This run uses the ASAP7 PDK with modified .lib files. The gates' delay, capacitance and power values were changed, so the results differ from those of the original ASAP7. The other PDK files (.lef, .gds, wire RC) are unchanged.

$ cat src/rtl/serdes_pkg.sv
// Shared types and width helpers for the frame serializer/deserializer.
package serdes_pkg;

    typedef enum logic [1:0] {
        IDLE  = 2'd0,
        LOAD  = 2'd1,
        SHIFT = 2'd2,
        GAP   = 2'd3
    } tx_state_e;

    // Wide enough for GAP_CYCLES up to 15.
    localparam int GAP_CNT_W = 4;

    // Counter width able to index 0..n-1, never narrower than one bit.
    function automatic int cnt_w(input int n);
        return (n <= 2) ? 1 : $clog2(n);
    endfunction

endpackage

$ cat src/rtl/sync_fifo.sv
// Single-clock FIFO with show-ahead read data; full/empty come from registered occupancy.
module sync_fifo
    import serdes_pkg::*;
#(
    parameter int WIDTH = 8,
    parameter int DEPTH = 4
) (
    input  logic             clk,
    input  logic             rst,
    input  logic             wr_en,
    input  logic [WIDTH-1:0] wr_data,
    input  logic             rd_en,
    output logic [WIDTH-1:0] rd_data,
    output logic             full,
    output logic             empty
);

    localparam int PTR_W = cnt_w(DEPTH);
    localparam int CNT_W = cnt_w(DEPTH + 1);

    logic [WIDTH-1:0] mem_q [DEPTH];
    logic [PTR_W-1:0] wr_ptr_q;
    logic [PTR_W-1:0] rd_ptr_q;
    logic [CNT_W-1:0] count_q;
    logic             push;
    logic             pop;

    assign full    = (count_q == CNT_W'(DEPTH));
    assign empty   = (count_q == '0);
    assign push    = wr_en && !full;
    assign pop     = rd_en && !empty;
    assign rd_data = mem_q[rd_ptr_q];

    // NOTE: the storage array has no reset; the pointers and count are reset, so stale words are never read.
    always_ff @(posedge clk) begin
        if (push) begin
            mem_q[wr_ptr_q] <= wr_data;
        end
    end

    // NOTE: registered state uses non-blocking assignments so every flop samples pre-edge values.
    always_ff @(posedge clk or posedge rst) begin
        if (rst) begin
            wr_ptr_q <= '0;
            rd_ptr_q <= '0;
            count_q  <= '0;
        end else begin
            // DEPTH is a power of two, so the pointers wrap by overflow.
            if (push) wr_ptr_q <= wr_ptr_q + PTR_W'(1);
            if (pop)  rd_ptr_q <= rd_ptr_q + PTR_W'(1);
            case ({push, pop})
                2'b10:   count_q <= count_q + CNT_W'(1);
                2'b01:   count_q <= count_q - CNT_W'(1);
                default: count_q <= count_q;
            endcase
        end
    end

endmodule

$ cat src/rtl/frame_serdes_param.sv
// Word serializer fed by a TX FIFO, plus an independent bit-qualified deserializer.
module frame_serdes_param
    import serdes_pkg::*;
#(
    parameter int WORD_W     = 12,
    parameter int FIFO_DEPTH = 4,
    parameter int LSB_FIRST  = 0,
    parameter int GAP_CYCLES = 1
) (
    input  logic              clk,
    input  logic              rst,
    input  logic [WORD_W-1:0] in_data,
    input  logic              in_valid,
    output logic              in_ready,
    output logic              ser_out,
    output logic              ser_en,
    output logic              busy,
    input  logic              ser_in,
    input  logic              ser_in_en,
    output logic [WORD_W-1:0] rx_data,
    output logic              rx_valid,
    output logic              rx_abort
);

    localparam int                   BIT_W    = cnt_w(WORD_W);
    localparam logic [BIT_W-1:0]     LAST_BIT = BIT_W'(WORD_W - 1);
    localparam logic [GAP_CNT_W-1:0] LAST_GAP = GAP_CNT_W'((GAP_CYCLES > 0) ? GAP_CYCLES - 1 : 0);

    logic [WORD_W-1:0] fifo_rd_data;
    logic              fifo_full;
    logic              fifo_empty;
    logic              fifo_pop;

    sync_fifo #(
        .WIDTH (WORD_W),
        .DEPTH (FIFO_DEPTH)
    ) u_tx_fifo (
        .clk     (clk),
        .rst     (rst),
        .wr_en   (in_valid),
        .wr_data (in_data),
        .rd_en   (fifo_pop),
        .rd_data (fifo_rd_data),
        .full    (fifo_full),
        .empty   (fifo_empty)
    );

    tx_state_e             state_q, state_d;
    logic [WORD_W-1:0]     tx_sh_q, tx_sh_d;
    logic [BIT_W-1:0]      bit_cnt_q, bit_cnt_d;
    logic [GAP_CNT_W-1:0]  gap_cnt_q, gap_cnt_d;
    logic                  tx_bit;

    assign in_ready = !fifo_full;
    assign busy     = (state_q != IDLE) || !fifo_empty;
    assign tx_bit   = (LSB_FIRST != 0) ? tx_sh_q[0] : tx_sh_q[WORD_W-1];
    assign ser_en   = (state_q == SHIFT);
    assign ser_out  = ser_en & tx_bit;

    // NOTE: every signal driven here gets a default first, so no path leaves one unassigned and no latch is inferred.
    always_comb begin
        state_d   = state_q;
        tx_sh_d   = tx_sh_q;
        bit_cnt_d = bit_cnt_q;
        gap_cnt_d = gap_cnt_q;
        fifo_pop  = 1'b0;
        case (state_q)
            IDLE: begin
                if (!fifo_empty) state_d = LOAD;
            end
            LOAD: begin
                fifo_pop  = 1'b1;
                tx_sh_d   = fifo_rd_data;
                bit_cnt_d = '0;
                state_d   = SHIFT;
            end
            SHIFT: begin
                tx_sh_d   = (LSB_FIRST != 0) ? (tx_sh_q >> 1) : (tx_sh_q << 1);
                bit_cnt_d = bit_cnt_q + BIT_W'(1);
                if (bit_cnt_q == LAST_BIT) begin
                    bit_cnt_d = '0;
                    gap_cnt_d = '0;
                    if (GAP_CYCLES > 0) state_d = GAP;
                    else                state_d = fifo_empty ? IDLE : LOAD;
                end
            end
            GAP: begin
                gap_cnt_d = gap_cnt_q + GAP_CNT_W'(1);
                if (gap_cnt_q == LAST_GAP) begin
                    gap_cnt_d = '0;
                    state_d   = fifo_empty ? IDLE : LOAD;
                end
            end
            default: state_d = IDLE;
        endcase
    end

    always_ff @(posedge clk or posedge rst) begin
        if (rst) begin
            state_q   <= IDLE;
            tx_sh_q   <= '0;
            bit_cnt_q <= '0;
            gap_cnt_q <= '0;
        end else begin
            state_q   <= state_d;
            tx_sh_q   <= tx_sh_d;
            bit_cnt_q <= bit_cnt_d;
            gap_cnt_q <= gap_cnt_d;
        end
    end

    logic [WORD_W-1:0] rx_sh_q, rx_sh_d;
    logic [WORD_W-1:0] rx_shifted;
    logic [BIT_W-1:0]  rx_cnt_q, rx_cnt_d;
    logic [WORD_W-1:0] rx_data_q, rx_data_d;
    logic              rx_valid_q, rx_valid_d;
    logic              rx_abort_q, rx_abort_d;

    assign rx_shifted = (LSB_FIRST != 0) ? {ser_in, rx_sh_q[WORD_W-1:1]}
                                         : {rx_sh_q[WORD_W-2:0], ser_in};
    assign rx_data    = rx_data_q;
    assign rx_valid   = rx_valid_q;
    assign rx_abort   = rx_abort_q;

    // A non-zero count with the qualifier low means the frame was cut short.
    always_comb begin
        rx_sh_d    = rx_sh_q;
        rx_cnt_d   = rx_cnt_q;
        rx_data_d  = rx_data_q;
        rx_valid_d = 1'b0;
        rx_abort_d = 1'b0;
        if (ser_in_en) begin
            rx_sh_d = rx_shifted;
            if (rx_cnt_q == LAST_BIT) begin
                rx_cnt_d   = '0;
                rx_data_d  = rx_shifted;
                rx_valid_d = 1'b1;
            end else begin
                rx_cnt_d = rx_cnt_q + BIT_W'(1);
            end
        end else if (rx_cnt_q != '0) begin
            rx_cnt_d   = '0;
            rx_abort_d = 1'b1;
        end
    end

    always_ff @(posedge clk or posedge rst) begin
        if (rst) begin
            rx_sh_q    <= '0;
            rx_cnt_q   <= '0;
            rx_data_q  <= '0;
            rx_valid_q <= 1'b0;
            rx_abort_q <= 1'b0;
        end else begin
            rx_sh_q    <= rx_sh_d;
            rx_cnt_q   <= rx_cnt_d;
            rx_data_q  <= rx_data_d;
            rx_valid_q <= rx_valid_d;
            rx_abort_q <= rx_abort_d;
        end
    end

endmodule

$ cat config.mk
export PLATFORM = asap7
export DESIGN_NAME = frame_serdes_param
export DESIGN_NICKNAME = d
export VERILOG_FILES = /design/src/rtl/serdes_pkg.sv /design/src/rtl/sync_fifo.sv /design/src/rtl/frame_serdes_param.sv
export SDC_FILE = /design/constraint.sdc
export NUM_CORES = 1
export LEC_CHECK = 0
export BUFFER_PORTS_ARGS = -buffer_cell BUFx2_ASAP7_75t_R
export CAP_MARGIN = 15
export CORE_MARGIN = 1.5
export CORE_UTILIZATION = 56
export CORNER = TC
export CTS_BUF_LIST = BUFx16f_ASAP7_75t_R
export DETAILED_ROUTE_END_ITERATION = 16
export PLACE_DENSITY = 0.79
export SYNTH_ARGS = -nofsm -noshare
export SYNTH_HDL_FRONTEND = slang
export SYNTH_SLANG_ARGS = --single-unit
export TC_NLDM_LIB_FILES = /design/modified/asap7sc7p5t_AO_RVT_TT_nldm_211120.lib /design/modified/asap7sc7p5t_INVBUF_RVT_TT_nldm_220122.lib /design/modified/asap7sc7p5t_OA_RVT_TT_nldm_211120.lib /design/modified/asap7sc7p5t_SIMPLE_RVT_TT_nldm_211120.lib /design/modified/asap7sc7p5t_SEQ_RVT_TT_nldm_220123.lib
$ cat constraint.sdc
# times in ps, capacitances in fF
create_clock -name clk -period 560 [get_ports clk]
set_input_delay 112 -clock clk [delete_from_list [all_inputs] [get_ports clk]]
set_output_delay 112 -clock clk [all_outputs]
set_load 2 [all_outputs]
$ cat asap7_excerpts/config.mk
# Some lines of asap7/config.mk
# A value set with ?= is a default, which the design's own settings replace.
export DONT_USE_CELLS          = *x1p*_ASAP7* *xp*_ASAP7*
export DONT_USE_CELLS          += SDF* ICG*
export MIN_ROUTING_LAYER       ?= M2
export MIN_CLK_ROUTING_LAYER   ?= M4
export MAX_ROUTING_LAYER       ?= M7
$ cat asap7_excerpts/tech.lef
# Some lines of asap7/lef/asap7_tech_1x_201209.lef
LAYER M1
  TYPE ROUTING ;
  DIRECTION VERTICAL ;
  PITCH 0.036 ;
  WIDTH 0.018 ;
END M1
LAYER M2
  TYPE ROUTING ;
  DIRECTION HORIZONTAL ;
  WIDTH 0.018 ;
  PITCH 0.045 0.036 ;
END M2
LAYER M3
  TYPE ROUTING ;
  DIRECTION VERTICAL ;
  PITCH 0.036 ;
  WIDTH 0.018 ;
END M3
LAYER M4
  TYPE ROUTING ;
  DIRECTION HORIZONTAL ;
  PITCH 0.048 ;
  WIDTH 0.024 ;
END M4
LAYER M5
  TYPE ROUTING ;
  DIRECTION VERTICAL ;
  PITCH 0.048 ;
  WIDTH 0.024 ;
END M5
LAYER M6
  TYPE ROUTING ;
  DIRECTION HORIZONTAL ;
  PITCH 0.064 ;
  WIDTH 0.032 ;
END M6
LAYER M7
  TYPE ROUTING ;
  DIRECTION VERTICAL ;
  PITCH 0.064 ;
  WIDTH 0.032 ;
  TYPE ROUTING ;
  DIRECTION VERTICAL ;
END M7
# Some lines of asap7/lef/asap7sc7p5t_28_R_1x_220121a.lef
SITE asap7sc7p5t
  CLASS CORE ;
  SIZE 0.054 BY 0.270 ;
END asap7sc7p5t
$ cat asap7_excerpts/setRC.tcl
# Some lines of asap7/setRC.tcl
# kohm/um and fF/um, for estimates until the routed wires are extracted.
set_layer_rc -layer M2 -resistance 4.62311E-02 -capacitance 1.84542E-01
set_layer_rc -layer M3 -resistance 3.63251E-02 -capacitance 1.53955E-01
set_layer_rc -layer M4 -resistance 2.03083E-02 -capacitance 1.89434E-01
set_layer_rc -layer M5 -resistance 1.93005E-02 -capacitance 1.71593E-01
set_layer_rc -layer M6 -resistance 1.18619E-02 -capacitance 1.76146E-01
set_layer_rc -layer M7 -resistance 1.25311E-02 -capacitance 1.47030E-01
set_wire_rc -signal -resistance 3.23151E-02 -capacitance 1.73323E-01
set_wire_rc -clock -resistance 5.13971E-02 -capacitance 1.44549E-01
$ cat asap7_excerpts/modified/cells.lib
/* modified .lib (not the original values) */
/* An excerpt, not the whole library; the values are the modified ones that the flow read. It holds,
   for a selection of cell families, the type with the most instances after synthesis (run 1). Some
   cells of the worst setup path after layout (run 1) are included. Delay tables are given for some
   arcs of that path, cut to the rows and columns near its slews and loads. Further tables are
   examples, with their first few index points only. Units and nominal conditions, the same in each
   file, are given once. Other cells, attributes and tables are omitted. */
/* /design/modified/asap7sc7p5t_AO_RVT_TT_nldm_211120.lib (modified) */
library (asap7sc7p5t_AO_RVT_TT_nldm_211120) {
  delay_model : table_lookup;
  capacitive_load_unit (1,ff);
  leakage_power_unit : "1pW";
  time_unit : "1ps";
  voltage_unit : "1V";
  nom_voltage : 0.7;
  lu_table_template (delay_template_7x7_x1) {
    variable_1 : input_net_transition;
    variable_2 : total_output_net_capacitance;
  }
  power_lut_template (power_template_7x7_x1) {
    variable_1 : input_transition_time;
    variable_2 : total_output_net_capacitance;
  }
  cell (AO21x1_ASAP7_75t_R) {
    area : 0.08748;
    leakage_power () {
      value : 106.773;
    }
    pin (Y) {
      direction : output;
      function : "(A1 * A2) + (B)";
      timing () {
        related_pin : "A1";
        timing_sense : positive_unate;
        timing_type : combinational;
        cell_rise (delay_template_7x7_x1) {
          index_1 ("5, 10");
          index_2 ("0.72, 1.44, 2.88");
          values ( \
            "17.1651, 20.5341, 26.6561", \
            "18.3056, 21.6731, 27.7894" \
          );
        }
      }
      internal_power () {
        related_pin : "B";
        when : "(!A1 * !A2)";
        rise_power (power_template_7x7_x1) {
          index_1 ("5, 10, 20");
          index_2 ("0.72, 1.44, 2.88");
          values ( \
            "0.109158, 0.113536, 0.117121", \
            "0.104665, 0.108796, 0.112512", \
            "0.100263, 0.103744, 0.108434" \
          );
        }
      }
    }
    pin (A1) {
      direction : input;
      capacitance : 0.483742;
      rise_capacitance : 0.483742;
      fall_capacitance : 0.476307;
    }
    pin (A2) {
      direction : input;
      capacitance : 0.495917;
      rise_capacitance : 0.495917;
      fall_capacitance : 0.495561;
    }
    pin (B) {
      direction : input;
      capacitance : 0.496541;
      rise_capacitance : 0.491124;
      fall_capacitance : 0.496541;
    }
  }
}
/* /design/modified/asap7sc7p5t_INVBUF_RVT_TT_nldm_220122.lib (modified) */
library (asap7sc7p5t_INVBUF_RVT_TT_nldm_211120) {
  lu_table_template (delay_template_7x7_x1) {
    variable_1 : input_net_transition;
    variable_2 : total_output_net_capacitance;
  }
  cell (BUFx2_ASAP7_75t_R) {
    area : 0.0729;
    leakage_power () {
      value : 103.684;
    }
    pin (Y) {
      direction : output;
      function : "A";
      timing () {
        related_pin : "A";
        timing_sense : positive_unate;
        timing_type : combinational;
        cell_fall (delay_template_7x7_x1) {
          index_1 ("10, 20");
          index_2 ("1.44, 2.88, 5.76");
          values ( \
            "23.7821, 27.4051, 33.616", \
            "28.1245, 31.6465, 37.7783" \
          );
        }
      }
    }
    pin (A) {
      direction : input;
      capacitance : 0.502222;
      rise_capacitance : 0.502222;
      fall_capacitance : 0.502176;
    }
  }
  cell (INVx1_ASAP7_75t_R) {
    area : 0.04374;
    leakage_power () {
      value : 57.8094;
    }
    pin (Y) {
      direction : output;
      function : "!A";
      timing () {
        related_pin : "A";
        timing_sense : negative_unate;
        timing_type : combinational;
        cell_fall (delay_template_7x7_x1) {
          index_1 ("5, 10, 20, 40");
          index_2 ("0.72, 1.44, 2.88");
          values ( \
            "7.08611, 9.90754, 15.4322", \
            "9.10136, 11.9883, 17.5074", \
            "11.9252, 15.7817, 21.714", \
            "15.6574, 21.0307, 29.0082" \
          );
        }
      }
    }
    pin (A) {
      direction : input;
      capacitance : 0.663323;
      rise_capacitance : 0.663323;
      fall_capacitance : 0.663022;
    }
  }
}
/* /design/modified/asap7sc7p5t_OA_RVT_TT_nldm_211120.lib (modified) */
library (asap7sc7p5t_OA_RVT_TT_nldm_211120) {
  lu_table_template (delay_template_7x7_x1) {
    variable_1 : input_net_transition;
    variable_2 : total_output_net_capacitance;
  }
  cell (OA211x2_ASAP7_75t_R) {
    area : 0.11664;
    leakage_power () {
      value : 188.551;
    }
    pin (Y) {
      direction : output;
      function : "(A1 * B * C) + (A2 * B * C)";
      timing () {
        related_pin : "A1";
        timing_sense : positive_unate;
        timing_type : combinational;
        cell_rise (delay_template_7x7_x1) {
          index_1 ("5, 10");
          index_2 ("1.44, 2.88");
          values ( \
            "35.4269, 41.0649", \
            "37.3244, 42.9695" \
          );
        }
      }
    }
    pin (A1) {
      direction : input;
      capacitance : 0.395355;
      rise_capacitance : 0.39133;
      fall_capacitance : 0.395355;
    }
    pin (A2) {
      direction : input;
      capacitance : 0.418695;
      rise_capacitance : 0.418487;
      fall_capacitance : 0.418695;
    }
    pin (B) {
      direction : input;
      capacitance : 0.318988;
      rise_capacitance : 0.318988;
      fall_capacitance : 0.313915;
    }
    pin (C) {
      direction : input;
      capacitance : 0.327608;
      rise_capacitance : 0.327608;
      fall_capacitance : 0.320643;
    }
  }
}
/* /design/modified/asap7sc7p5t_SIMPLE_RVT_TT_nldm_211120.lib (modified) */
library (asap7sc7p5t_SIMPLE_RVT_TT_nldm_211120) {
  lu_table_template (delay_template_7x7_x1) {
    variable_1 : input_net_transition;
    variable_2 : total_output_net_capacitance;
  }
  power_lut_template (power_template_7x7_x1) {
    variable_1 : input_transition_time;
    variable_2 : total_output_net_capacitance;
  }
  cell (AND3x1_ASAP7_75t_R) {
    area : 0.08748;
    leakage_power () {
      value : 76.5776;
    }
    pin (Y) {
      direction : output;
      function : "(A * B * C)";
      timing () {
        related_pin : "A";
        timing_sense : positive_unate;
        timing_type : combinational;
        cell_rise (delay_template_7x7_x1) {
          index_1 ("80, 160");
          index_2 ("2.88, 5.76");
          values ( \
            "69.5401, 87.0464", \
            "83.3473, 100.764" \
          );
        }
      }
      timing () {
        related_pin : "C";
        timing_sense : positive_unate;
        timing_type : combinational;
        cell_rise (delay_template_7x7_x1) {
          index_1 ("40, 80");
          index_2 ("0.72, 1.44");
          values ( \
            "41.9597, 47.5046", \
            "48.4042, 54.0654" \
          );
        }
      }
    }
    pin (A) {
      direction : input;
      capacitance : 0.613345;
      rise_capacitance : 0.612666;
      fall_capacitance : 0.613345;
    }
    pin (B) {
      direction : input;
      capacitance : 0.575136;
      rise_capacitance : 0.575136;
      fall_capacitance : 0.562745;
    }
    pin (C) {
      direction : input;
      capacitance : 0.574382;
      rise_capacitance : 0.574382;
      fall_capacitance : 0.560848;
    }
  }
  cell (NAND2x1_ASAP7_75t_R) {
    area : 0.08748;
    leakage_power () {
      value : 72.076;
    }
    pin (Y) {
      direction : output;
      function : "(!A) + (!B)";
      timing () {
        related_pin : "A";
        timing_sense : negative_unate;
        timing_type : combinational;
        cell_rise (delay_template_7x7_x1) {
          index_1 ("5, 10, 20");
          index_2 ("0.72, 1.44, 2.88");
          values ( \
            "12.4525, 16.0096, 22.9474", \
            "14.511, 18.1848, 25.0994", \
            "18.9008, 22.5054, 29.5057" \
          );
        }
      }
      internal_power () {
        related_pin : "B";
        rise_power (power_template_7x7_x1) {
          index_1 ("5, 10");
          index_2 ("0.72, 1.44");
          values ( \
            "0.1842, 0.191528", \
            "0.176954, 0.182695" \
          );
        }
      }
    }
    pin (A) {
      direction : input;
      capacitance : 0.762441;
      rise_capacitance : 0.762441;
      fall_capacitance : 0.734558;
    }
    pin (B) {
      direction : input;
      capacitance : 0.762555;
      rise_capacitance : 0.761409;
      fall_capacitance : 0.762555;
    }
  }
  cell (NOR2x1_ASAP7_75t_R) {
    area : 0.08748;
    leakage_power () {
      value : 52.5202;
    }
    pin (Y) {
      direction : output;
      function : "(!A * !B)";
      timing () {
        related_pin : "A";
        timing_sense : negative_unate;
        timing_type : combinational;
        cell_rise (delay_template_7x7_x1) {
          index_1 ("5, 10, 20");
          index_2 ("0.72, 1.44, 2.88");
          values ( \
            "15.1937, 19.7867, 28.835", \
            "17.6552, 22.2845, 31.3798", \
            "21.5634, 26.7146, 35.8587" \
          );
        }
      }
    }
    pin (A) {
      direction : input;
      capacitance : 1.02139;
      rise_capacitance : 0.983018;
      fall_capacitance : 1.02139;
    }
    pin (B) {
      direction : input;
      capacitance : 1.03752;
      rise_capacitance : 1.03752;
      fall_capacitance : 1.035;
    }
  }
  cell (OR3x1_ASAP7_75t_R) {
    area : 0.08748;
    leakage_power () {
      value : 94.835;
    }
    pin (Y) {
      direction : output;
      function : "(A) + (B) + (C)";
      timing () {
        related_pin : "A";
        timing_sense : positive_unate;
        timing_type : combinational;
        cell_rise (delay_template_7x7_x1) {
          index_1 ("5, 10");
          index_2 ("0.72, 1.44");
          values ( \
            "12.3734, 15.2195", \
            "13.9318, 16.7725" \
          );
        }
      }
    }
    pin (A) {
      direction : input;
      capacitance : 0.485037;
      rise_capacitance : 0.485037;
      fall_capacitance : 0.483318;
    }
    pin (B) {
      direction : input;
      capacitance : 0.453511;
      rise_capacitance : 0.444229;
      fall_capacitance : 0.453511;
    }
    pin (C) {
      direction : input;
      capacitance : 0.453745;
      rise_capacitance : 0.443598;
      fall_capacitance : 0.453745;
    }
  }
  cell (TIEHIx1_ASAP7_75t_R) {
    area : 0.04374;
    leakage_power () {
      value : 1.0785;
    }
    pin (H) {
      direction : output;
      function : "1";
    }
  }
  cell (XNOR2x2_ASAP7_75t_R) {
    area : 0.16038;
    leakage_power () {
      value : 250.729;
    }
    pin (Y) {
      direction : output;
      function : "(A * B) + (!A * !B)";
      timing () {
        related_pin : "A";
        timing_sense : positive_unate;
        timing_type : combinational;
        when : "B";
        cell_rise (delay_template_7x7_x1) {
          index_1 ("5, 10");
          index_2 ("1.44, 2.88");
          values ( \
            "36.6443, 42.8286", \
            "38.5764, 44.7599" \
          );
        }
      }
    }
    pin (A) {
      direction : input;
      capacitance : 0.778124;
      rise_capacitance : 0.774714;
      fall_capacitance : 0.778124;
    }
    pin (B) {
      direction : input;
      capacitance : 0.752278;
      rise_capacitance : 0.752278;
      fall_capacitance : 0.668616;
    }
  }
}
/* /design/modified/asap7sc7p5t_SEQ_RVT_TT_nldm_220123.lib (modified) */
library (asap7sc7p5t_SEQ_RVT_TT_nldm_220123) {
  lu_table_template (delay_template_7x7) {
    variable_1 : input_net_transition;
    variable_2 : total_output_net_capacitance;
  }
  power_lut_template (passive_power_template_7x1) {
    variable_1 : input_transition_time;
  }
  cell (DFFASRHQNx1_ASAP7_75t_R) {
    area : 0.37908;
    leakage_power () {
      value : 161.591;
    }
    pin (QN) {
      direction : output;
      function : "IQN";
      timing () {
        related_pin : "CLK";
        timing_sense : non_unate;
        timing_type : rising_edge;
        cell_rise (delay_template_7x7) {
          index_1 ("5, 10, 20, 40");
          index_2 ("5.76, 11.52");
          values ( \
            "117.872, 154.047", \
            "120.449, 156.624", \
            "125.454, 161.659", \
            "133.765, 169.934" \
          );
        }
      }
    }
    pin (CLK) {
      direction : input;
      capacitance : 0.398093;
      rise_capacitance : 0.398093;
      fall_capacitance : 0.396543;
      internal_power () {
        when : "(!D * !RESETN * !SETN * !QN)";
        rise_power (passive_power_template_7x1) {
          index_1 ("5, 10");
          values ( \
            "0.344448, 0.340699" \
          );
        }
      }
    }
    pin (D) {
      direction : input;
      capacitance : 0.483044;
      rise_capacitance : 0.483044;
      fall_capacitance : 0.480529;
    }
    pin (RESETN) {
      direction : input;
      capacitance : 0.636219;
      rise_capacitance : 0.636219;
      fall_capacitance : 0.634099;
    }
    pin (SETN) {
      direction : input;
      capacitance : 0.928327;
      rise_capacitance : 0.926426;
      fall_capacitance : 0.928327;
    }
    ff (IQN,IQNN) {
      clear : "!SETN";
      clocked_on : "CLK";
      next_state : "!D";
      preset : "!RESETN";
    }
  }
}
# results with the modified .lib
# ---- Cells and area after synthesis (run 1), for the excerpt's cell types
# cell_type count area_um2
set synth_cells_by_type {}
lappend synth_cells_by_type {INVx1 80 3.499}
lappend synth_cells_by_type {DFFASRHQNx1 58 21.987}
lappend synth_cells_by_type {NAND2x1 57 4.986}
lappend synth_cells_by_type {AO21x1 50 4.374}
lappend synth_cells_by_type {OA211x2 37 4.316}
lappend synth_cells_by_type {AND3x1 34 2.974}
lappend synth_cells_by_type {NOR2x1 32 2.799}
lappend synth_cells_by_type {BUFx2 19 1.385}
lappend synth_cells_by_type {OR3x1 17 1.487}
lappend synth_cells_by_type {XNOR2x2 5 0.802}
lappend synth_cells_by_type {TIEHIx1 1 0.044}
lappend synth_cells_by_type {{other types (19)} 165 26.944}
lappend synth_cells_by_type {{all cells} 555 75.597}

# ---- Cell delays on the worst setup path of the routed design (run 1)
# Loads are pin plus wire capacitance. Wire resistance can move a delay away from a plain table lookup.
dict set report layout_launch {
  path_type {reg2out}
  launch_clk_at_ps 57.2
}
# cell_type pins edge_in_out wire_delay_in_ps in_slew_ps load_cap_fF cell_delay_ps
set layout_arcs {}
lappend layout_arcs {DFFASRHQNx1 {CLK to QN} {rise to rise} 0.0 15.5 5.95 124.2}
lappend layout_arcs {AND3x1 {A to Y} {rise to rise} 0.3 98.6 3.05 73.6}
lappend layout_arcs {AND3x1 {C to Y} {rise to rise} 0.5 49.9 0.69 43.3}
lappend layout_arcs {INVx1 {A to Y} {rise to fall} 0.0 19.9 0.71 11.8}
lappend layout_arcs {BUFx2 {A to Y} {fall to fall} 0.1 12.0 2.41 26.8}
dict set report layout_path_end {
  t_arrival_ps 338.2
  t_required_ps 448.0
  path_slack_ps 109.8
}

# results with the modified .lib
==> metrics, run 1 <==
status finished, final reports clean; Vias/cell approximately 6.7; TritonCTS buffer count 9; Hold Violations, Final 0; Post-DP HPWL between 800 and 900 um; global-route wire length before repair approximately 2000 um; crit-path max cell delay around 120 ps; hold_buf cts 0; clock root buffer BUFx16f; Placement Rows 42; Startpoint Class flop; Arrival @ worst endpoint 338 ps; post-CTS setup buffers 0; Pre-antenna DRT Iters 4; Hold WC Path Type in2reg; commonest non-fill, non-tap cells in the layout INVx1 (81), DFFASRHQNx1 (58), TIEHIx1 (58), NAND2x1 (57), AO21x1 (50); Worst-Skew Late Latency 57 ps; commonest non-fill, non-tap cell in the layout INVx1; Routed M2 length about 500 um; Via Count between 4000 and 5000; Finished Cell Area 82.55 um2; clock transition at the registers of the reported paths approximately 15 ps; non-filler cells, final 709; DR WL M4 ~100 um; final setup fails 0; Mapped Area 75.60 um2; register area 35.98 um2; Port Buffer Count 34; chip height 14.62 um; leakage 0.04752 uW; CTS Sinks ~110; final count of pins violating max slew 0; flop and latch count out of synthesis 106; CP Capture Type output port; Fin Setup TNS 0 ps; achievable frequency 2221 MHz; DRC viols 0; WL/cell 1.736 um; Max-Cap Viols 0; Die ar. 213.7 um2; Crit path top cell by count AND3x1; die width 14.62 um; Final #Nets between 600 and 700; Slew @ Worst Pin 259.8 ps; drt initial violations 170; worst path cell trace AND3x1, AND3x1, INVx1, BUFx2; Max clock buf depth 2; Final ANT Viol Nets 0; filler cell count between 600 and 700; CTS HTree Levels 3; Seq/Total Area, Yosys 0.4760; Syn Area/Cell between 0.1 and 0.15 um2; total gr overflow 0; DP Area 78.91 um2; gr usage total 0.07215; dpl cells between 600 and 700; diode count 0; Synthesis Warnings 1; Core Footprint 131.0 um2; setup repair after global routing missed its margin no; Worst Skew 4.572 ps; IO Count 35; synth unique cells 30; CTS tree done; drt total wl roughly 1200 um; largest net degree at the start of global routing 59; crit path max-delay cell type DFFASRHQNx1; Worst IR Drop VDD 4.522 mV; share of layout cells above drive strength 1 0.2576; RePlAce Congestion approximately 0.54; Final Cycle Share 0.8040; post-layout min period 450.2 ps; Starting Density 0.5769; post_cts resized 0; vias in the first global route around 4400; Mapped Cells 555; WP data required 448 ps; synth-to-layout area growth 9.200%; Slew headroom 0.1882; Max FO, Critical Path 9; WL M3 slightly above 600 um; critical path class reg2out; multi-input logic area 31.27 um2; Power Density 13540 nW/um2
==> metal layers <==
| metal | part of all wire | global-route usage | vias up |
|---|---|---|---|
| M1 | - | - | 1880 |
| M3 | 0.49 | 0.1436 | 237 |
| M4 | 0.084 | 0.01927 | 31 |
| M6 | 0 | 0 | 0 |
| M7 | 0 | 0 | - |
| M5 | 0.024 | 0.02172 | 0 |
| M2 | 0.40 | 0.1681 | 2609 |
==> critical path: cells and delay by family, from the launching register on <==
family	cells	cell delay, ps
buf+inv	2	39
flops	1	124
simple gates	2	117
==> registers in the layout, indices dropped and copies added, names as in the netlist, 2 cells and up <==
register,cells
rx_sh_q,11
u_tx_fifo.wr_ptr_q,2
u_tx_fifo.mem_q,48
u_tx_fifo.rd_ptr_q,2
state_q,2
rx_data,12
bit_cnt_q,4
tx_sh_q,12
u_tx_fifo.count_q,3
rx_cnt_q,4
gap_cnt_q,4
==> report_power, final <==
part	switching, uW	internal, uW	leakage [uW]
clock network	81.0	112	0.00441
registers	54.0	450	0.0119
logic	200	220	0.0312
==> synthesized netlist by cell type (all sizes together) <==
library cell | n | share of area
AO221 | 3 | 0.0058
XNOR2 | 5 | 0.011
XOR2 | 2 | 0.0042
AND4 | 3 | 0.0041
OR4 | 8 | 0.011
OAI22 | 4 | 0.0077
AND2 | 11 | 0.013
TIEHI | 1 | 0.00058
AOI211 | 1 | 0.0023
OR3 | 17 | 0.020
BUF | 42 | 0.060
AOI21 | 4 | 0.0062
DFFASRHQN | 58 | 0.29
OA211 | 37 | 0.057
AND3 | 34 | 0.039
NOR2 | 32 | 0.037
OR2 | 9 | 0.010
OA21 | 32 | 0.043
OR5 | 1 | 0.0015
AO21 | 57 | 0.067
OAI21 | 5 | 0.0077
NAND2 | 57 | 0.066
INV | 84 | 0.049
DFFHQN | 48 | 0.19
==> per-stage QoR <==
stage / power [uW] / util / setup WS [ps] / hold WS (ps)
5_1_grt: 1155 / 0.6300 / 89.48 / 76.21
6_report: 1118 / 0.6300 / 109.8 / 78.87
3_5_place_dp: 929.5 / 0.6021 / 160.6 / 85.19
2_1_floorplan: 944.2 / - / 197.9 / 81.71
3_3_place_gp: 921.3 / 0.6021 / 167.5 / 85.22
4_1_cts: 1120 / 0.6300 / 108.5 / 77.00
==> area by class of cell <==
cell class | count | area share
clock inverter | 6 | 0.005298
tie | 58 | 0.03073
sequential | 106 | 0.4359
timing repair buffer | 39 | 0.03532
clock buffer | 10 | 0.03886
tap | 84 | 0.02967
multi-input combinational | 322 | 0.3788
inverter | 84 | 0.04539
==> cell families (layout without fill, tap and decap cells) <==
kind of cell | after synthesis | after routing | synth area share
xor+xnor | 7 | 7 | 0.01485
flops | 106 | 106 | 0.4760
buf+inv | 126 | 139 | 0.1097
compound gates | 143 | 143 | 0.1973
other cells | 1 | 58 | 0.0005786
simple gates | 172 | 172 | 0.2015
==> final timing paths <==
path                       cells after the start  slack, ps                             start                                 to
hold reg to reg                                1         85          gap_cnt_q[3]$_DFFE_PP0P_           gap_cnt_q[3]$_DFFE_PP0P_
max in group asynchronous                      2        398                               rst  u_tx_fifo.rd_ptr_q[0]$_DFFE_PP0P_
hold / removal                                 2         79                        in_data[7]    u_tx_fifo.mem_q[0][7]$_DFFE_PP_
min in group asynchronous                      2         98                               rst           gap_cnt_q[1]$_DFFE_PP0P_
setup reg to reg                               4        170  u_tx_fifo.count_q[1]$_DFFE_PP0P_    u_tx_fifo.mem_q[1][7]$_DFFE_PP_
setup / recovery                               4        110  u_tx_fifo.count_q[2]$_DFFE_PP0P_                               busy
Power figures use the tool's default switching activity.
==> run 2: changes to the inputs <==
CORE_UTILIZATION = 55   (was 56)
PLACE_DENSITY = 0.81   (was 0.79)
clock period = 390 ps   (was 560 ps; I/O delays follow)
# results with the modified .lib
==> run 2 against run 1 <==
Die area grew 1.4%. First-iteration DRC count grew 14%. Critical path type unchanged. Register-to-register slack lost 150 ps. Largest power group unchanged. Final cell count is 1.7% higher. Sequential power rose by 43%.
==> metrics, run 2 (synthesis results as in run 1) <==
status finished, final reports clean; setup repair after global routing missed its margin yes; crit path max-delay cell type DFFASRHQNx1; Port Buffer Count 34 (unchanged); Psw 482.5 uW (+44%); worst path bufs/invs 2 (unchanged); worst path cell trace AND3x4, AND3x1, INVx1, BUFx2; Final #Nets 649 (+1.9%); Logic pwr share 0.391 (+0.015); chip height 14.72 um (+0.72%); Slew headroom 0.1478 (-0.04039); leakage 0.04842 uW (+1.9%); die width 14.72 um (+0.72%); number of flip-flops in the largest register 48 (unchanged); commonest non-fill, non-tap cell in the layout INVx1; Max clock buf depth 2 (unchanged); Power Density 19290 nW/um2 (+42%); share of layout cells above drive strength 1 0.2716 (+0.01399); CTS Sinks 106 (unchanged); M3 Resource Use GR 0.1471 (+0.003418); Slew @ Worst Pin 272.7 ps (+12.92 ps); synth-to-layout area growth 10.47%; M4 GRT Util 0.02232 (+0.003051); hold_buf cts 0 (unchanged); Int Pwr 1129 uW (+44%); Biggest register u_tx_fifo.mem_q; Starting Density 0.5715 (-0.005343); total gr overflow 0 (unchanged); Core Footprint 132.3 um2 (+0.93%); Net Sw Frac 0.2995 (about the same); Hold Slack 43.22 ps (-35.66 ps); Reg power frac 0.449 (-0.002); Worst IR Drop VDD 6.064 mV (+34%); WP data required 312 ps (-136 ps); Final ANT Viol Nets 0 (unchanged); Hold WC Path Type in2reg; critical path class reg2out; gr usage total 0.07258 (+0.0004287); Vias/cell 6.810 (+1.5%); crit-path max cell delay 109 ps (-15 ps); DRC viols 0 (unchanged); IO Count 35 (unchanged); M2 usage 0.1655 (-0.002599); Via Count 4910 (+3.2%); final count of pins violating max slew 0 (unchanged); CP Capture Type output port; CTS HTree Levels 3 (unchanged); diode count 0 (unchanged); delay-heaviest family, CP flip-flops; RePlAce Congestion 0.5298 (-2.4%); vias in the first global route 4518 (+2.7%); Worst Skew 9.137 ps (+4.566 ps); drt total wl 1252 um (+1.7%); Max-Cap Viols 0 (unchanged); post-layout min period about 390 ps; Arrival @ worst endpoint 308 ps (-31 ps); Post-DP HPWL 887.1 um (+4.3%); largest net degree at the start of global routing 59 (unchanged); Max FO, Critical Path 5 (-4); Top Usage Layer GRT M2; drt initial violations 193 (+14%); clock power share 0.160 (-0.013); Die ar. 216.8 um2 (+1.4%); Worst-Skew Late Latency 62 ps (+4 ps); clock transition at the registers of the reported paths 14 ps (-2 ps); commonest non-fill, non-tap cells in the layout INVx1 (82), DFFASRHQNx1 (58), TIEHIx1 (58), NAND2x1 (57), AO21x1 (50); Placement Rows 42 (unchanged); CTS tree done; final setup fails 0 (unchanged); Pre-antenna DRT Iters 4 (unchanged); clock root buffer BUFx16f; TritonCTS buffer count 9 (unchanged); Startpoint Class flop; WL/cell 1.736 um (about the same); achievable frequency 2593 MHz; Final Cycle Share 0.9889; non-filler cells, final 721 (+1.7%); dpl cells 702 (+1.3%); global-route wire length before repair 2048 um (+0.99%); Hold Violations, Final 0 (unchanged)
## run 2: final cells by class
cell class | instances | area (um2)
tap | 84 | 2.449
inverter | 84 | 3.762
sequential | 106 | 35.98
tie | 58 | 2.537
multi-input combinational | 322 | 31.39
timing repair buffer | 51 | 4.082
fill | 643 | 48.76
clock buffer | 9 | 2.887
clock inverter | 7 | 0.4228
## run 2: final timing paths
kind / startpoint / to / slack, ps / cells after the start
setup / recovery: u_tx_fifo.count_q[0]$_DFFE_PP0P_ / busy / 4 / 4
hold / removal: in_data[5] / u_tx_fifo.mem_q[3][5]$_DFFE_PP_ / 43 / 2
setup reg to reg: u_tx_fifo.count_q[0]$_DFFE_PP0P_ / u_tx_fifo.mem_q[1][7]$_DFFE_PP_ / 21 / 4
hold reg to reg: tx_sh_q[0]$_DFFE_PP0P_ / tx_sh_q[0]$_DFFE_PP0P_ / 84 / 1
max in group asynchronous: rst / tx_sh_q[5]$_DFFE_PP0P_ / 258 / 2
min in group asynchronous: rst / rx_data[9]$_DFFE_PP0P_ / 55 / 2
## run 2: routing by layer
layer,part of all wire,routed length (um),vias to the layer above
M7,0,0,-
M6,0,0,0
M5,0.020,25,0
M4,0.094,118,24
M3,0.50,625,259
M2,0.38,482,2723
M1,-,-,1904
## run 2: power groups by stage
| stage | Sequential (uW) | Clock, uW | Combinational [uW] |
|---|---|---|---|
| floorplan | 726 | 0 | 630 |
| global placement | 733 | 0 | 604 |
| detailed placement | 736 | 0 | 613 |
| CTS | 722 | 260 | 624 |
| global route | 729 | 269 | 665 |
| finish | 723 | 258 | 630 |
## run 2: metrics by stage
stage | setup WS, ps | TNS [ps] | power, uW | util | area [um2]
2_1_floorplan | 53.52 | 0 | 1356 | - | 78.09
3_3_place_gp | 30.81 | 0 | 1337 | 0.6034 | 79.81
3_5_place_dp | 26.13 | 0 | 1349 | 0.6034 | 79.81
4_1_cts | 1.054 | 0 | 1607 | 0.6297 | 83.30
5_1_grt | -4.517 | -4.517 | 1664 | 0.6314 | 83.51
6_report | 4.317 | 0 | 1611 | 0.6314 | 83.51
## run 2: repair_timing
action,4_1_cts,5_1_grt
hold endpoints to repair,0,0
endpoints found under the setup margin,2,3
gates resized for setup,0,3
setup buffers,2,1
==> run 3: changes to the inputs <==
CORE_ASPECT_RATIO = 0.7   (was default)
# results with the modified .lib
==> run 3 against run 2 <==
Routed wire length rose by 4.6%. Global-route usage grew 0.17 points. Flip-flop and latch count unchanged. Final cell count is 1.8% lower. Maximum frequency grew 2.8%. Sequential power is essentially flat. Non-clock buffer count grew 1. Register-to-register slack worse by 7 ps. Critical path depth is 1 higher. Core utilization barely moved. First-iteration DRC count down 28%. Design area about the same. Critical path type is now reg2reg. Critical endpoint is now u_tx_fifo.mem_q[1][7]$_DFFE_PP_. Largest cell class unchanged.
==> metrics, run 3 (synthesis results as in run 1) <==
achievable frequency 2665 MHz (+2.8%); crit path max-delay cell type DFFASRHQNx1; drt initial violations 139 (-28%); Pre-antenna DRT Iters 6 (+2); Reg power frac 0.446 (-0.003); Power Density 19410 nW/um2 (+0.63%); clock root buffer BUFx16f; global-route wire length before repair 2123 um (+3.7%); number of flip-flops in the largest register 48 (unchanged); final count of pins violating max slew 0 (unchanged); Worst Skew 3.926 ps (-5.212 ps); CTS Sinks 106 (unchanged); Max clock buf depth 2 (unchanged); non-filler cells, final 708 (-1.8%); chip height 12.81 um (-13%); IO Count 35 (unchanged); Psw 493.0 uW (+2.2%); diode count 0 (unchanged); Final ANT Viol Nets 0 (unchanged); commonest non-fill, non-tap cell in the layout INVx1; Int Pwr 1127 uW (-0.16%); Post-DP HPWL 943.6 um (+6.4%); Worst Reg-to-Reg Cells 5 (+1); total gr overflow 0 (unchanged); largest net degree at the start of global routing 59 (unchanged); crit-path max cell delay 95 ps (-14 ps); filler cell count 693 (+7.8%); Slew headroom 0.3851 (+0.2373); Routed M2 length 537 um (+11%); status finished, final reports clean; clock transition at the registers of the reported paths 15 ps (about the same); Worst-Skew Late Latency 56 ps (-5 ps); Via Count 4952 (+0.86%); Placement Rows 35 (-17%); WP data required 427 ps (+115 ps); DRC viols 0 (unchanged); Final Cycle Share 0.9622 (-0.02676); drt total wl 1309 um (+4.6%); CTS HTree Levels 3 (unchanged); Final #Nets 650 (+0.15%); Startpoint Class flop; leakage 0.04868 uW (+0.54%); TritonCTS buffer count 9 (unchanged); share of layout cells above drive strength 1 0.2759 (+0.004277); DR WL M4 139 um (+18%); dpl cells 690 (-1.7%); Max-Cap Viols 0 (unchanged); Hold Crit Depth 2 (unchanged); RePlAce Congestion 0.5689 (+7.4%); worst path cell trace BUFx3, NAND2x1, OA211x2, NAND2x1, OA21x2; WL M3 594 um (-5.0%); Biggest register u_tx_fifo.mem_q; synth-to-layout area growth 10.38% (about the same); Hold WC Path Type in2reg; Starting Density 0.5720 (about the same); Slew @ Worst Pin 196.8 ps (-75.94 ps); Max FO, Critical Path 14 (+9); WL/cell 1.849 um (+6.5%); Vias/cell 6.994 (+2.7%); critical path class reg2reg; commonest non-fill, non-tap cells in the layout INVx1 (80), DFFASRHQNx1 (58), TIEHIx1 (58), NAND2x1 (57), AO21x1 (50); die width 17.01 um (+16%); Die ar. 217.9 um2 (+0.52%); gr usage total 0.07432 (+0.001744); Net Sw Frac 0.3044 (+0.004903); Worst setup startpoint u_tx_fifo.count_q[0]$_DFFE_PP0P_; CTS tree done; r2r startpoint u_tx_fifo.count_q[0]$_DFFE_PP0P_; Hold Violations, Final 0 (unchanged); setup repair after global routing missed its margin no; Logic pwr share 0.391 (about the same); Crit Reg-Reg Endpoint u_tx_fifo.mem_q[1][7]$_DFFE_PP_; flop2flop setup slack 15 ps (-7 ps); Fin Setup TNS 0 ps (unchanged); final setup fails 0 (unchanged); Core Footprint 132.2 um2 (about the same); CP Capture Point u_tx_fifo.mem_q[1][7]$_DFFE_PP_; clock power share 0.163 (+0.003); CP Capture Type flop; Crit path top cell by count NAND2x1; vias in the first global route 4435 (-1.8%); Worst IR Drop VDD 5.756 mV (-5.1%); post-layout min period 375.2 ps (-10.44 ps); Port Buffer Count 34 (unchanged); Arrival @ worst endpoint 412 ps (+105 ps)
-- run 3: routing by layer --
metal | part of all wire | global-route usage | up-vias
M7 | 0 | 0 | -
M2 | 0.41 | 0.1852 | 2685
M4 | 0.11 | 0.02615 | 49
M1 | - | - | 1906
M6 | 0 | 0 | 0
M5 | 0.028 | 0.01749 | 0
M3 | 0.45 | 0.1366 | 312
-- run 3: power by group through the flow --
| stage | Clock [uW] | Sequential [uW] | Combinational [uW] |
|---|---|---|---|
| detailed placement | 0 | 733 | 619 |
| global route | 276 | 729 | 667 |
| finish | 265 | 722 | 633 |
| floorplan | 0 | 726 | 630 |
| global placement | 0 | 730 | 607 |
| CTS | 266 | 722 | 627 |
-- run 3: worst min-delay path by stage --
stage                                         from  slack (ps)                         endpoint
after floorplan             tx_sh_q[0]$_DFFE_PP0P_          82           tx_sh_q[0]$_DFFE_PP0P_
after global placement      tx_sh_q[0]$_DFFE_PP0P_          85           tx_sh_q[0]$_DFFE_PP0P_
after detailed placement  gap_cnt_q[3]$_DFFE_PP0P_          84         gap_cnt_q[3]$_DFFE_PP0P_
after CTS                               in_data[7]          43  u_tx_fifo.mem_q[0][7]$_DFFE_PP_
after global routing                    in_data[1]          43  u_tx_fifo.mem_q[0][1]$_DFFE_PP_
final                                   in_data[8]          45  u_tx_fifo.mem_q[0][8]$_DFFE_PP_
-- run 3: area by class of cell --
class / count / area [um2] / area share
clock buffers: 9 / 2.887 / 0.03460
clock inverters: 7 / 0.7436 / 0.008911
inverters: 84 / 3.747 / 0.04491
tie cells: 58 / 2.537 / 0.03040
well taps: 70 / 2.041 / 0.02446
multi-input cells: 322 / 31.39 / 0.3762
flip-flops and latches: 106 / 35.98 / 0.4312
repair buffers: 52 / 4.112 / 0.04927
-- run 3: through the flow --
stage               setup WS (ps)    util  cell area (um2)  power (uW)  hold WS, ps
floorplan                   53.52       -            78.09        1356        81.71
global placement            42.65  0.6017            79.52        1337        84.92
detailed placement          28.28  0.6017            79.52        1352        84.44
CTS                         2.350  0.6299            83.25        1615        43.27
global route                7.342  0.6313            83.44        1672        42.94
finish                      14.76  0.6313            83.44        1620        45.38
-- run 3: timing repair --
item,in CTS,in global routing
setup buffers,1,1
cloned,0,0
endpoints found under the setup margin,1,1
resized for setup,1,1
hold buffers,0,0
-- run 3: critical path, delay by kind of cell (launching register included) --
| kind | cells | cell delay, ps |
|---|---|---|
| compound gates | 2 | 132 |
| buf+inv | 1 | 35 |
| flops | 1 | 95 |
| simple gates | 2 | 91 |
